<file path="src/rtl/mips_cpu_pkg.sv">
// Shared encodings for the multi-cycle MIPS control path: opcodes, functs,
// ALU op codes, write-back selects, FSM states and decoded instruction classes.
package mips_cpu_pkg;

  localparam logic [5:0] OP_RTYPE  = 6'd0;
  localparam logic [5:0] OP_REGIMM = 6'd1;
  localparam logic [5:0] OP_J      = 6'd2;
  localparam logic [5:0] OP_JAL    = 6'd3;
  localparam logic [5:0] OP_BEQ    = 6'd4;
  localparam logic [5:0] OP_BNE    = 6'd5;
  localparam logic [5:0] OP_BLEZ   = 6'd6;
  localparam logic [5:0] OP_BGTZ   = 6'd7;
  localparam logic [5:0] OP_ADDIU  = 6'd9;
  localparam logic [5:0] OP_SLTI   = 6'd10;
  localparam logic [5:0] OP_SLTIU  = 6'd11;
  localparam logic [5:0] OP_ANDI   = 6'd12;
  localparam logic [5:0] OP_ORI    = 6'd13;
  localparam logic [5:0] OP_XORI   = 6'd14;
  localparam logic [5:0] OP_LUI    = 6'd15;
  localparam logic [5:0] OP_LB     = 6'd32;
  localparam logic [5:0] OP_LH     = 6'd33;
  localparam logic [5:0] OP_LWL    = 6'd34;
  localparam logic [5:0] OP_LW     = 6'd35;
  localparam logic [5:0] OP_LBU    = 6'd36;
  localparam logic [5:0] OP_LHU    = 6'd37;
  localparam logic [5:0] OP_LWR    = 6'd38;
  localparam logic [5:0] OP_SB     = 6'd40;
  localparam logic [5:0] OP_SH     = 6'd41;
  localparam logic [5:0] OP_SW     = 6'd43;

  localparam logic [5:0] FN_JR    = 6'd8;
  localparam logic [5:0] FN_JALR  = 6'd9;
  localparam logic [5:0] FN_MFHI  = 6'd16;
  localparam logic [5:0] FN_MFLO  = 6'd18;
  localparam logic [5:0] FN_MULT  = 6'd24;
  localparam logic [5:0] FN_MULTU = 6'd25;
  localparam logic [5:0] FN_DIV   = 6'd26;
  localparam logic [5:0] FN_DIVU  = 6'd27;

  typedef enum logic [3:0] {
    ALU_RTYPE = 4'd0,
    ALU_LTZ   = 4'd1,
    ALU_GEZ   = 4'd2,
    ALU_EQ    = 4'd3,
    ALU_NE    = 4'd4,
    ALU_LEZ   = 4'd5,
    ALU_GTZ   = 4'd6,
    ALU_ADD   = 4'd7,
    ALU_SLT   = 4'd8,
    ALU_SLTU  = 4'd9,
    ALU_AND   = 4'd10,
    ALU_OR    = 4'd11,
    ALU_XOR   = 4'd12,
    ALU_LUI   = 4'd13
  } aluop_t;

  localparam logic [1:0] REGDST_RT  = 2'b00;
  localparam logic [1:0] REGDST_RD  = 2'b01;
  localparam logic [1:0] REGDST_R31 = 2'b10;

  localparam logic [1:0] MTR_ALU = 2'b00;
  localparam logic [1:0] MTR_MEM = 2'b01;
  localparam logic [1:0] MTR_PC4 = 2'b10;

  typedef enum logic [2:0] {
    S_FETCH,
    S_DECODE,
    S_EXEC,
    S_MEM,
    S_WB,
    S_MULDIV_WAIT,
    S_HALT
  } state_t;

  typedef enum logic [3:0] {
    C_ALU,
    C_LOAD,
    C_STORE,
    C_BRANCH,
    C_BRANCH_LINK,
    C_J,
    C_JAL,
    C_JR,
    C_JALR,
    C_MULDIV,
    C_MFHILO,
    C_ILLEGAL
  } iclass_t;

endpackage

</file>
<file path="src/rtl/mips_cpu_decode.sv">
// Combinational instruction classifier: IR fields to class, ALU op and
// datapath selects. Anything not listed decodes as C_ILLEGAL.
module mips_cpu_decode
  import mips_cpu_pkg::*;
(
  input  logic [5:0] opcode,
  input  logic [5:0] funct,
  input  logic [4:0] rt,
  output logic [3:0] cls,
  output logic [3:0] aluop,
  output logic       alusrc,
  output logic [1:0] regdst,
  output logic [1:0] memtoreg
);

  iclass_t c;
  aluop_t  op;
  logic    unused_rt;

  // Only rt[4] (link) and rt[0] (GEZ vs LTZ) matter for REGIMM.
  assign unused_rt = ^rt[3:1];

  always_comb begin
    c        = C_ILLEGAL;
    op       = ALU_RTYPE;
    alusrc   = 1'b0;
    regdst   = REGDST_RT;
    memtoreg = MTR_ALU;
    case (opcode)
      OP_RTYPE: begin
        regdst = REGDST_RD;
        case (funct)
          FN_JR:   c = C_JR;
          FN_JALR: begin
            c        = C_JALR;
            memtoreg = MTR_PC4;
          end
          FN_MFHI, FN_MFLO:                    c = C_MFHILO;
          FN_MULT, FN_MULTU, FN_DIV, FN_DIVU:  c = C_MULDIV;
          default:                             c = C_ALU;
        endcase
      end
      OP_REGIMM: begin
        op = rt[0] ? ALU_GEZ : ALU_LTZ;
        if (rt[4]) begin
          c        = C_BRANCH_LINK;
          regdst   = REGDST_R31;
          memtoreg = MTR_PC4;
        end else begin
          c = C_BRANCH;
        end
      end
      OP_J: begin
        c  = C_J;
        op = ALU_ADD;
      end
      OP_JAL: begin
        c        = C_JAL;
        op       = ALU_ADD;
        regdst   = REGDST_R31;
        memtoreg = MTR_PC4;
      end
      OP_BEQ:  begin c = C_BRANCH; op = ALU_EQ;  end
      OP_BNE:  begin c = C_BRANCH; op = ALU_NE;  end
      OP_BLEZ: begin c = C_BRANCH; op = ALU_LEZ; end
      OP_BGTZ: begin c = C_BRANCH; op = ALU_GTZ; end
      OP_ADDIU: begin c = C_ALU; alusrc = 1'b1; op = ALU_ADD;  end
      OP_SLTI:  begin c = C_ALU; alusrc = 1'b1; op = ALU_SLT;  end
      OP_SLTIU: begin c = C_ALU; alusrc = 1'b1; op = ALU_SLTU; end
      OP_ANDI:  begin c = C_ALU; alusrc = 1'b1; op = ALU_AND;  end
      OP_ORI:   begin c = C_ALU; alusrc = 1'b1; op = ALU_OR;   end
      OP_XORI:  begin c = C_ALU; alusrc = 1'b1; op = ALU_XOR;  end
      OP_LUI:   begin c = C_ALU; alusrc = 1'b1; op = ALU_LUI;  end
      OP_LB, OP_LH, OP_LWL, OP_LW, OP_LBU, OP_LHU, OP_LWR: begin
        c        = C_LOAD;
        op       = ALU_ADD;
        alusrc   = 1'b1;
        memtoreg = MTR_MEM;
      end
      OP_SB, OP_SH, OP_SW: begin
        c      = C_STORE;
        op     = ALU_ADD;
        alusrc = 1'b1;
      end
      default: ;
    endcase
  end

  assign cls   = c;
  assign aluop = op;

endmodule

</file>
<file path="src/rtl/mips_cpu_control_multicycle.sv">
// Multi-cycle MIPS control FSM with bus wait handling and halt-on-PC-zero.
// Define MULDIV_STALL_EN to stall on the mult/div unit via muldiv_busy.
module mips_cpu_control_multicycle
  import mips_cpu_pkg::*;
#(
  parameter int ALUOP_W      = 4,
  parameter int MEM_WAIT_MAX = 0
) (
  input  logic               clk,
  input  logic               reset,
  input  logic [5:0]         opcode,
  input  logic [5:0]         funct,
  input  logic [4:0]         rt,
  input  logic               waitrequest,
  input  logic               muldiv_busy,
  input  logic               pc_zero,
  output logic               active,
  output logic               mem_read,
  output logic               mem_write,
  output logic               iord,
  output logic               ir_write,
  output logic               pc_write,
  output logic [1:0]         regdst,
  output logic [1:0]         memtoreg,
  output logic [ALUOP_W-1:0] aluop,
  output logic               alusrc,
  output logic               regwrite,
  output logic               branch,
  output logic               jump,
  output logic               muldiv_start,
  output logic               illegal_instr,
  output logic               bus_error
);

  localparam int CNT_W = (MEM_WAIT_MAX > 0) ? $clog2(MEM_WAIT_MAX + 1) : 1;

  state_t           state, next;
  logic [CNT_W-1:0] wait_cnt;
  logic [3:0]       cls_raw, dec_aluop;
  iclass_t          cls;
  logic             dec_alusrc;
  logic [1:0]       dec_regdst, dec_memtoreg;
  logic             bus_wait, timeout, muldiv_hold, stall_exec;

  mips_cpu_decode u_decode (
    .opcode   (opcode),
    .funct    (funct),
    .rt       (rt),
    .cls      (cls_raw),
    .aluop    (dec_aluop),
    .alusrc   (dec_alusrc),
    .regdst   (dec_regdst),
    .memtoreg (dec_memtoreg)
  );

  assign cls = iclass_t'(cls_raw);

`ifdef MULDIV_STALL_EN
  localparam state_t S_MULDIV_NEXT = S_MULDIV_WAIT;
  assign muldiv_hold = muldiv_busy;
`else
  localparam state_t S_MULDIV_NEXT = S_FETCH;
  logic unused_busy;
  assign unused_busy = muldiv_busy;
  assign muldiv_hold = 1'b0;
`endif

  assign stall_exec = muldiv_hold && (cls == C_MFHILO);

  // The wait counter only sees bus states; the timeout fires on the cycle
  // that would make the count reach MEM_WAIT_MAX.
  assign bus_wait = ((state == S_FETCH) || (state == S_MEM)) && waitrequest;
  assign timeout  = (MEM_WAIT_MAX > 0) && bus_wait &&
                    (wait_cnt == CNT_W'(MEM_WAIT_MAX - 1));

  assign active = reset || (state != S_HALT);

  always_ff @(posedge clk) begin
    if (reset) begin
      state     <= S_FETCH;
      wait_cnt  <= '0;
      bus_error <= 1'b0;
    end else begin
      state <= next;
      if (timeout)
        bus_error <= 1'b1;
      if (!bus_wait)
        wait_cnt <= '0;
      else if (wait_cnt != '1)
        wait_cnt <= wait_cnt + 1'b1;
    end
  end

  always_comb begin
    next          = state;
    mem_read      = 1'b0;
    mem_write     = 1'b0;
    iord          = 1'b0;
    ir_write      = 1'b0;
    pc_write      = 1'b0;
    regwrite      = 1'b0;
    branch        = 1'b0;
    jump          = 1'b0;
    muldiv_start  = 1'b0;
    illegal_instr = 1'b0;
    aluop         = '0;
    alusrc        = 1'b0;
    regdst        = REGDST_RT;
    memtoreg      = MTR_ALU;

    // Datapath selects track the latched IR for the life of the instruction.
    if ((state != S_FETCH) && (state != S_HALT)) begin
      aluop    = ALUOP_W'(dec_aluop);
      alusrc   = dec_alusrc;
      regdst   = dec_regdst;
      memtoreg = dec_memtoreg;
    end

    case (state)
      S_FETCH: begin
        mem_read = 1'b1;
        ir_write = !waitrequest;
        pc_write = !waitrequest;
        if (timeout)
          next = S_HALT;
        else if (!waitrequest)
          next = S_DECODE;
      end
      S_DECODE: begin
        illegal_instr = (cls == C_ILLEGAL);
        next          = (cls == C_ILLEGAL) ? S_FETCH : S_EXEC;
      end
      S_EXEC: begin
        branch       = (cls == C_BRANCH) || (cls == C_BRANCH_LINK);
        jump         = (cls == C_J) || (cls == C_JAL) || (cls == C_JR) || (cls == C_JALR);
        muldiv_start = (cls == C_MULDIV);
        if (!stall_exec) begin
          case (cls)
            C_ALU, C_MFHILO, C_JAL, C_JALR, C_BRANCH_LINK: next = S_WB;
            C_LOAD, C_STORE:                               next = S_MEM;
            C_MULDIV:                                      next = S_MULDIV_NEXT;
            default:                                       next = S_FETCH;
          endcase
        end
      end
      S_MEM: begin
        iord      = 1'b1;
        mem_read  = (cls == C_LOAD);
        mem_write = (cls == C_STORE);
        if (timeout)
          next = S_HALT;
        else if (!waitrequest)
          next = (cls == C_LOAD) ? S_WB : S_FETCH;
      end
      S_WB: begin
        regwrite = 1'b1;
        next     = S_FETCH;
      end
      S_MULDIV_WAIT: begin
        if (!muldiv_hold)
          next = S_FETCH;
      end
      S_HALT:  next = S_HALT;
      default: next = S_FETCH;
    endcase

    // Returning to PC 0 means the program has finished.
    if ((next == S_FETCH) && (state != S_FETCH) && pc_zero)
      next = S_HALT;

    if (reset) begin
      mem_read      = 1'b0;
      mem_write     = 1'b0;
      iord          = 1'b0;
      ir_write      = 1'b0;
      pc_write      = 1'b0;
      regwrite      = 1'b0;
      branch        = 1'b0;
      jump          = 1'b0;
      muldiv_start  = 1'b0;
      illegal_instr = 1'b0;
      aluop         = '0;
      alusrc        = 1'b0;
      regdst        = REGDST_RT;
      memtoreg      = MTR_ALU;
    end
  end

endmodule

</file>
<file path="config.mk">
export PLATFORM = asap7
export DESIGN_NAME = mips_cpu_control_multicycle
export DESIGN_NICKNAME = d
export VERILOG_FILES = /design/src/rtl/mips_cpu_pkg.sv /design/src/rtl/mips_cpu_decode.sv /design/src/rtl/mips_cpu_control_multicycle.sv
export SDC_FILE = /design/constraint.sdc
export NUM_CORES = 1
export LEC_CHECK = 0
export BUFFER_PORTS_ARGS = -buffer_cell BUFx4_ASAP7_75t_R
export CORE_MARGIN = 2.5
export CORE_UTILIZATION = 51
export CORNER = TC
export CTS_CLUSTER_DIAMETER = 40
export DETAILED_ROUTE_END_ITERATION = 6
export PLACE_DENSITY = 0.82
export SYNTH_ARGS = -nofsm -noshare
export SYNTH_HDL_FRONTEND = slang
export SYNTH_SLANG_ARGS = --single-unit
export TNS_END_PERCENT = 100
</file>
<file path="constraint.sdc">
# times in ps, capacitances in fF
create_clock -name clk -period 320 [get_ports clk]
set_input_delay 64 -clock clk [delete_from_list [all_inputs] [get_ports clk]]
set_output_delay 64 -clock clk [all_outputs]
set_load 5 [all_outputs]
</file>
==> reports/metrics.yaml, run 1 <==
outcome:
  run_status: "complete, no violations"
die:
  initial_core_util_pct: 54.87
  ioPinCount: 43
  die_x_um: 10.43
  die-area_um2: 108.8
  core_area_um2: 27.43
  rows: 19
  fp.dieH_um: 10.43
pwr:
  peakVddDrop_uv: 2968
  internal-power_uw: 66.33
  power.density_mw_per_mm2: 5494
  leakage_nw: 21.26
  seqPwrFrac_pct: 14.7
  combPwrFrac_pct: 69.4
  p_sw_uw: 51.32
  swShare_pct: 43.61
  clkPwrFrac_pct: 15.8
logic_synthesis:
  synth_top_area_share_pct: 8.140
  syn-cell-area_um2: 15.05
  netlist_top_cells_count: "INVx1 (20), AO21x1 (14), AND2x2 (13), AND3x1 (13), OR4x1 (9)"
  avgSynthCellArea_um2: 0.09965
  synth-async-reset-ratio_pct: 0
  yosysTopAreaCell: "AO21x1"
  yosysSeqAreaShare_pct: 5.814
  yosys_register_bits: 3
  synth.most_common_cell: "INVx1"
  synthTopCellsByArea: "AO21x1 (8.1%), AND2x2 (7.6%), AND3x1 (7.6%), AOI21x1 (6.2%), OR4x1 (6.1%)"
  synth_fp_nets: 173
  synth_cells: 151
  yosys_warnings: 1
  dominantRegCellSynth: "DFFHQNx1"
  synth.distinct_cells: 30
setup_path:
  crit_type: "primary input to primary output"
  critPathRequiredTime_ps: 256
  cp-end-kind: "primary output"
  crit_path_start_kind: "primary input"
  reg2reg_depth: 7
  timing.rr.end: "state[2]"
  crit_fanout: 11
  r2r-start: "state[1]"
  r2r_setup_slack_ps: 90
  crit_arrival_ps: 255
global_routing:
  grt_max_degree: 12
  grt_pass1_vias: 1446
  grt_pass1_wl_um: 686
  grt.overflow.total: 0
  track_usage_pct: 4.729
cts:
  cts_buffers: 3
  root_buffer: "BUFx2"
  clk_latency_ps: 35
  cts.hold.buffers_added: 0
  cts_tree: "done"
  clkSinkCount: 3
  clock_path_buffers: 2
  clk_pin_slew_worst_paths_ps: 9
  htreeDepth: 1
cells_and_area:
  fin_nets: 227
  stdcell_area_um2: 21.42
  fillers: 140
  area_growth_pct: 42.34
  diodes: 0
  layout.area.seq_um2: 0.9040
  drive_gt1_share_pct: 52.45
  fin_cells: 242
  multi_input_area_um2: 12.22
  largest_register_ffs: 3
  largest-register: "state"
  reg_top3: "state (3)"
timing:
  tightest_slew_ps: 59.83
  slew_viol_final: 0
  tns_ps: 0
  finalSetupViolCount: 0
  slew_headroom_pct: 81.30
  setup_ws_ps: 0.9409
  finalCriticalPeriod_ps: 319.1
  rsz0062_at_grt: "true"
  min_period_over_period_pct: 99.71
  hold_viol: 0
  fmax_mhz: 3134
  fin_skew_ps: 1.801
placement:
  post-dp-hpwl_um: 371.4
  dpl-instance-area_um2: 20.46
  gp_congestion: 0.4942
  dp.cells: 232
  port_buffers: 37
  dpl_worst_slack_ps: -0.5795
drt:
  routed_wl_um: 437
  ant_nets: 0
  dr.pass1.iters: 3
  wirelength_m2_um: 140
  wl_m4_um: 72
  vias: 1592
  drtIter0Drc: 32
  drc: 0
  vias_per_cell: 6.579
  routed-wl-m3_um: 205
  drt-wirelength-per-cell_um: 1.806
  top_layer_used: "M5"
worst_hold_path:
  worstHoldEndpoint: "state[1]"
  min_from: "pc_zero"
  hp-class: "primary input to register"
  hold_path_depth: 3
run:
  drv_cap: 0
[power groups by stage]
stage / sequential (mW) / combinational [mW] / clock [mW]
floorplan: 0.0147 / 0.0578 / 0
global placement: 0.0176 / 0.0741 / 0
detailed placement: 0.0177 / 0.0751 / 0
CTS: 0.0173 / 0.0778 / 0.0187
global route: 0.0174 / 0.0849 / 0.0198
finish: 0.0173 / 0.0817 / 0.0186
[how the worst max path moves through the flow]
stage	depth (start not counted)	start	end	slack, ps
after floorplan	6	state[2]	memtoreg[1]	8
after global placement	7	opcode[5]	muldiv_start	0.7
after detailed placement	7	opcode[5]	muldiv_start	-0.6
after CTS	7	opcode[0]	muldiv_start	0.7
after global routing	7	opcode[1]	muldiv_start	-3
final	7	opcode[1]	muldiv_start	0.9
[kinds of logic after synthesis]
| family | count (synthesis) | synth area share, % |
|---|---|---|
| AOI/OAI and AO/OA | 45 | 36.43 |
| xor gates and xnor gates | 2 | 2.132 |
| buffers and inverters | 32 | 13.18 |
| DFF | 3 | 5.814 |
| other | 1 | 0.2907 |
| and+or+nand+nor | 68 | 42.15 |
[layout by cell type, fill, tap and decap left out, drive strengths merged]
master,synthesis,routed
AND2,13,13
AND3,14,14
AND4,1,1
AND5,3,3
AO21,14,14
AO211,2,2
AO31,1,1
AO32,1,1
AO33,2,2
AOI21,8,8
AOI211,3,3
BUF,12,65
DFFHQN,3,3
INV,20,20
NAND2,6,6
NOR2,8,8
NOR3,2,2
OA21,5,5
OA211,5,5
OA31,1,1
OAI21,2,2
OAI22,1,1
OR2,4,4
OR3,8,8
OR4,9,9
TIELO,1,1
XNOR2,2,2
[metrics by stage]
stage / util, % / total power [mW] / hold slack, ps
finish: 78.10 / 0.1177 / 74.42
global route: 78.10 / 0.1222 / 73.25
CTS: 76.66 / 0.1138 / 75.26
detailed placement: 74.59 / 0.09277 / 93.40
global placement: 74.59 / 0.09169 / 92.23
floorplan: - / 0.07251 / 85.64
[timing repair]
action	in CTS	in global routing
endpoints found under the setup margin	6	7
setup buffers	2	4
resized for setup	4	3
pin swaps	1	3
[area by class of cell]
| class | count | share of cell area [%] |
|---|---|---|
| tie | 1 | 0.2042 |
| clock buffer | 4 | 1.361 |
| multi-input combinational | 115 | 57.05 |
| inverter | 20 | 4.221 |
| sequential | 3 | 4.221 |
| timing repair buffer | 61 | 27.77 |
| tap | 38 | 5.174 |
[worst max-delay path, cell delays in order]
cell and delay (ps):
BUFx4 30, NOR2x1 16, AND5x1 44, OA211x2 30, AND2x2 20, OA21x2 21
BUFx4 28
[metal layers]
layer	vias up	global-route usage (%)
M1	643	-
M2	807	9.080
M3	124	9.189
M4	18	3.035
M5	0	1.774
M6	0	0
M7	-	0
(Power assumes the default switching activity.)
==> inputs of run 2 (changes only) <==
RECOVER_POWER = 25   (was unset)
==> run 2 against run 1 <==
Clock skew barely moved. Critical path depth stayed put. Clock power about the same. First-iteration DRC count increased by 9.4%. Via count decreased by 0.19%. Worst setup slack about the same. Critical path type unchanged. Critical endpoint unchanged. Largest power group unchanged.
==> reports/metrics.yaml, run 2 (same netlist as run 1, synthesis figures left out) <==
outcome:
  run_status: "complete, no violations"  # unchanged
run:
  drv_cap: 0  # unchanged
drt:
  drt-wirelength-per-cell_um: 1.806  # unchanged
  vias_per_cell: 6.566  # was 6.579
  dr.pass1.iters: 3  # unchanged
  routed_wl_um: 437  # unchanged
  drc: 0  # unchanged
  vias: 1589  # was 1592
  drtIter0Drc: 35  # was 32
  ant_nets: 0  # unchanged
cts:
  htreeDepth: 1  # unchanged
  clk_latency_ps: 35  # about the same
  clkSinkCount: 3  # unchanged
  cts.hold.buffers_added: 0  # unchanged
  cts_tree: "done"  # unchanged
  clock_path_buffers: 2  # unchanged
  root_buffer: "BUFx2"  # unchanged
  clk_pin_slew_worst_paths_ps: 9  # about the same
  cts_buffers: 3  # unchanged
setup_path:
  crit_chain: "BUFx4 -> NOR2x1 -> AND5x1 -> OA211x2 -> AND2x2 -> OA21x2 -> BUFx4"  # unchanged
  crit_arrival_ps: 255  # about the same
  critPathRequiredTime_ps: 256  # about the same
  crit_fanout: 11  # unchanged
  cp-end-kind: "primary output"  # unchanged
  max_stage_delay_ps: 44  # about the same
  crit_type: "primary input to primary output"  # unchanged
  reg2reg_depth: 7  # unchanged
  crit_path_start_kind: "primary input"  # unchanged
  cp_slowest_cell: "AND5x1"  # unchanged
  cp_common_cell: "BUFx4"  # unchanged
pwr:
  clkPwrFrac_pct: 15.8  # about the same
  combPwrFrac_pct: 69.4  # about the same
  internal-power_uw: 66.27  # was 66.33 µW
  p_total_uw: 117.6  # was 117.7 µW
  swShare_pct: 43.62  # was 43.61%
  peakVddDrop_uv: 2968  # about the same
  p_sw_uw: 51.29  # was 51.32 µW
  power.density_mw_per_mm2: 5494  # about the same
  seqPwrFrac_pct: 14.7  # about the same
  leakage_nw: 21.20  # was 21.26 nW
timing:
  finalSetupViolCount: 0  # unchanged
  fmax_mhz: 3134  # unchanged
  slew_viol_final: 0  # unchanged
  tightest_slew_ps: 59.45  # was 59.83 ps
  finalCriticalPeriod_ps: 319.1  # about the same
  slew_headroom_pct: 81.42  # was 81.30%
  rsz0062_at_grt: "true"  # unchanged
  fin_skew_ps: 1.801  # about the same
  tns_ps: 0  # unchanged
  hold_viol: 0  # unchanged
  min_period_over_period_pct: 99.71  # about the same
placement:
  post-dp-hpwl_um: 371.4  # unchanged
  port_buffers: 37  # unchanged
  gp_congestion: 0.4942  # unchanged
  dp.cells: 232  # unchanged
  dpl-instance-area_um2: 20.46  # unchanged
die:
  fp.dieH_um: 10.43  # unchanged
  initial_core_util_pct: 54.87  # unchanged
  die-area_um2: 108.8  # unchanged
  die_x_um: 10.43  # unchanged
  core_area_um2: 27.43  # unchanged
  ioPinCount: 43  # unchanged
  rows: 19  # unchanged
cells_and_area:
  fin_nets: 227  # unchanged
  most-common-layout-cells: "BUFx4 (36), BUFx3 (22), INVx1 (18)"  # was BUFx4 (36), BUFx3 (23), INVx1 (18)
  largest_register_ffs: 3  # unchanged
  largest-register: "state"  # unchanged
  multi_input_area_um2: 12.22  # unchanged
  layout.area.seq_um2: 0.9040  # unchanged
  diodes: 0  # unchanged
  area_growth_pct: 42.24  # was 42.34%
  reg_top3: "state (3)"  # unchanged
  layout_commonest_cell: "BUFx4"  # unchanged
  fillers: 141  # was 140
  fin_cells: 242  # unchanged
  drive_gt1_share_pct: 52.45  # unchanged
  stdcell_area_um2: 21.40  # was 21.42 µm²
global_routing:
  grt_pass1_vias: 1446  # unchanged
  grt_max_degree: 12  # unchanged
  grt_pass1_wl_um: 686  # unchanged
  grt.overflow.total: 0  # unchanged
  track_usage_pct: 4.729  # unchanged
worst_hold_path:
  hold_path_depth: 3  # unchanged
  hp-class: "primary input to register"  # unchanged
## run 2: power by group through the flow
stage | Combinational (mW) | Clock [mW] | Sequential, mW
after floorplan | 0.0578 | 0 | 0.0147
after global placement | 0.0741 | 0 | 0.0176
after detailed placement | 0.0751 | 0 | 0.0177
after CTS | 0.0778 | 0.0187 | 0.0173
after global routing | 0.0849 | 0.0198 | 0.0174
final | 0.0816 | 0.0186 | 0.0173
## run 2: critical path, delay by kind of cell
kind            cells  cell delay [ps]
compound gates      2               50
simple gates        3               80
buf+inv             2               58
## run 2: cell type report
class | count | share of cell area [%]
tie cells | 1 | 0.2044
flip-flops and latches | 3 | 4.223
well taps | 38 | 5.177
multi-input cells | 115 | 57.08
clock buffers | 4 | 1.362
inverters | 20 | 4.223
repair buffers | 61 | 27.72
## run 2: final timing paths
check | from | endpoint | slack (ps)
worst min-delay path | pc_zero | state[1] | 74
worst min register to register | state[2] | state[0] | 105
worst max register to register | state[1] | state[2] | 90
worst max-delay path | opcode[1] | muldiv_start | 0.9
## run 2: repair_timing
action / CTS / global route
setup buffers: 2 / 4
resized for setup: 4 / 3
setup endpoints to repair: 6 / 7
pin swaps: 1 / 3
## run 2: layer usage
metal	routed length (µm)	track usage [%]
M7	0	0
M6	0	0
M5	19	1.774
M4	72	3.035
M3	205	9.189
M2	140	9.080
## run 2: stage by stage
step           setup slack, ps  utilization, %  hold WS [ps]
2_1_floorplan            8.200               -         85.64
3_3_place_gp            0.6624           74.59         92.23
3_5_place_dp           -0.5795           74.59         93.40
4_1_cts                 0.7390           76.66         75.26
5_1_grt                 -2.918           78.04         73.25
6_report                0.9411           78.04         74.42
==> inputs of run 3 (changes only) <==
CORE_ASPECT_RATIO = 1.5   (was unset)
==> run 3 against run 2 <==
Combinational power up 5.6%. Largest cell class unchanged. Total power increased by 3.5%. Sequential share of layout area fell by 0.19 points. Sequential cell count did not move. Critical path type unchanged. Critical endpoint unchanged. Clock power barely moved. Worst hold slack is essentially flat. Maximum frequency up 0.52%. Worst setup slack improved by 1.7 ps.
==> reports/metrics.yaml, run 3 (same netlist as run 1, synthesis figures left out) <==
setup_path:
  cp_common_cell: "BUFx4"  # unchanged
  crit_type: "primary input to primary output"  # unchanged
  reg2reg_depth: 6  # was 7
  crit_path_start_kind: "primary input"  # unchanged
  crit_fanout: 8  # was 11
  crit_chain: "BUFx4 -> NOR2x1 -> AND5x1 -> OA211x2 -> AND2x2 -> OA21x2 -> BUFx4"  # unchanged
  timing.rr.end: "state[1]"  # was state[2]
  r2r-start: "state[2]"  # was state[1]
  r2r_setup_slack_ps: 86  # was 90 ps
  critPathRequiredTime_ps: 256  # about the same
  crit_family: "simple AND/OR/NAND/NOR gates"  # unchanged
  path_buf_inv: 2  # unchanged
  cp_slowest_cell: "AND5x1"  # unchanged
  cp-end-kind: "primary output"  # unchanged
  max_stage_delay_ps: 44  # about the same
  crit_arrival_ps: 253  # was 255 ps
pwr:
  peakVddDrop_uv: 2903  # was 2968 µV
  p_total_uw: 121.7  # was 117.6 µW
  power.density_mw_per_mm2: 5429  # was 5494 mW/mm²
  leakage_nw: 22.44  # was 21.20 nW
global_routing:
  track_usage_pct: 5.186  # was 4.729%
  grt_pass1_vias: 1620  # was 1446
  grt_pass1_wl_um: 748  # was 686 µm
  grt_max_degree: 9  # was 12
  grt.overflow.total: 0  # unchanged
drt:
  wl_m4_um: 72  # unchanged
  drtIter0Drc: 51  # was 35
  dr.pass1.iters: 4  # was 3
  ant_nets: 0  # unchanged
  top_layer_used: "M5"  # unchanged
  wirelength_m2_um: 135  # was 140 µm
  vias: 1653  # was 1589
  drt-wirelength-per-cell_um: 1.892  # was 1.806 µm
  routed_wl_um: 490  # was 437 µm
  vias_per_cell: 6.382  # was 6.566
  drc: 0  # unchanged
  routed-wl-m3_um: 266  # was 205 µm
cts:
  root_buffer: "BUFx2"  # unchanged
  clk_latency_ps: 34  # was 35 ps
  cts_tree: "done"  # unchanged
  clk_pin_slew_worst_paths_ps: 10  # was 9 ps
  clkSinkCount: 3  # unchanged
  cts_buffers: 3  # unchanged
  htreeDepth: 1  # unchanged
  clock_path_buffers: 2  # unchanged
die:
  die_x_um: 9.434  # was 10.43 µm
  ioPinCount: 43  # unchanged
  initial_core_util_pct: 55.40  # was 54.87%
  rows: 23  # was 19
  core_area_um2: 27.16  # was 27.43 µm²
  fp.dieH_um: 11.65  # was 10.43 µm
  die-area_um2: 109.9  # was 108.8 µm²
timing:
  slew_viol_final: 0  # unchanged
  finalSetupViolCount: 0  # unchanged
  slew_headroom_pct: 81.24  # was 81.42%
  fmax_mhz: 3151  # was 3134 MHz
  min_period_over_period_pct: 99.19  # was 99.71%
  rsz0062_at_grt: "true"  # unchanged
  hold_viol: 0  # unchanged
  finalCriticalPeriod_ps: 317.4  # was 319.1 ps
  fin_skew_ps: 1.094  # was 1.801 ps
  tightest_slew_ps: 60.04  # was 59.45 ps
worst_hold_path:
  hold_path_depth: 3  # unchanged
  worstHoldEndpoint: "state[1]"  # unchanged
  min_from: "pc_zero"  # unchanged
  hp-class: "primary input to register"  # unchanged
cells_and_area:
  largest-register: "state"  # unchanged
  drive_gt1_share_pct: 54.93  # was 52.45%
  fin_nets: 236  # was 227
  diodes: 0  # unchanged
  reg_top3: "state (3)"  # unchanged
  layout_commonest_cell: "BUFx4"  # unchanged
  largest_register_ffs: 3  # unchanged
  most-common-layout-cells: "BUFx4 (36), BUFx3 (32), INVx1 (17)"  # was BUFx4 (36), BUFx3 (22), INVx1 (18)
  post-route-util_pct: 82.56  # was 78.04%
  area_growth_pct: 49.03  # was 42.24%
placement:
  port_buffers: 37  # unchanged
  post-dp-hpwl_um: 414  # was 371.4 µm
  gp_congestion: 0.5151  # was 0.4942
run:
  drv_cap: 0  # unchanged
outcome:
  run_status: "complete, no violations"  # unchanged
==> run 3: cell types whose count changed in the layout (fill, tap and decap cells not counted), sizes merged <==
cell	previous run	this run
BUF	65	74
==> run 3: how the worst max path moves through the flow <==
| stage | startpoint | to | slack, ps | cells after the start |
|---|---|---|---|---|
| after global routing | opcode[0] | muldiv_start | -0.6 | 7 |
| final | opcode[0] | muldiv_start | 3 | 7 |
| after global placement | opcode[5] | muldiv_start | -1 | 7 |
| after detailed placement | opcode[5] | muldiv_start | -3 | 7 |
| after CTS | opcode[0] | aluop[0] | 0.07 | 8 |
| after floorplan | state[2] | memtoreg[1] | 8 | 6 |
==> run 3: routing by layer <==
layer / vias to the layer above / global-route usage, %
M1: 661 / -
M2: 860 / 8.080
M3: 109 / 12.25
M4: 23 / 3.343
M5: 0 / 1.133
M6: 0 / 0
M7: - / 0
==> run 3: timing repair <==
action                     in CTS  in global routing
pin swaps                       1                  4
resized for setup               3                  5
setup endpoints to repair       8                  6
setup buffers                   6                  3
hold buffers                    0                  0
hold endpoints to repair        0                  0
==> run 3: area by class of cell <==
cell class	count	area, µm²
Fill cell	143	4.739
Inverter	20	0.9185
Tie cell	1	0.04374
Multi-Input combinational cell	115	12.26
Clock buffer	4	0.2916
Timing Repair Buffer	70	6.663
Sequential cell	3	0.9040
Tap cell	46	1.341
==> run 3: report_power, final <==
part	leakage [nW]	switching (mW)	internal, mW
Combinational	21.4	0.0444	0.0418
Clock	0.273	0.00627	0.0125
Sequential	0.779	0.00243	0.0144
==> run 3: through the flow <==
stage / hold slack, ps / instances / setup TNS (ps) / cell area (µm²) / setup slack, ps
2_1_floorplan: 85.64 / 151 / 0 / 15.05 / 8.200
3_3_place_gp: 94.00 / 246 / -1.089 / 21.16 / -1.089
3_5_place_dp: 96.34 / 246 / -3.431 / 21.16 / -2.931
4_1_cts: 73.74 / 256 / 0 / 22.06 / 0.07294
5_1_grt: 73.82 / 259 / -0.5884 / 22.42 / -0.5884
6_report: 74.46 / 259 / 0 / 22.42 / 2.595
==> run 3: tightest hold or removal path, stage by stage <==
cell	delay [ps]
BUFx4	23
AND3x1	17
AO31x2	20
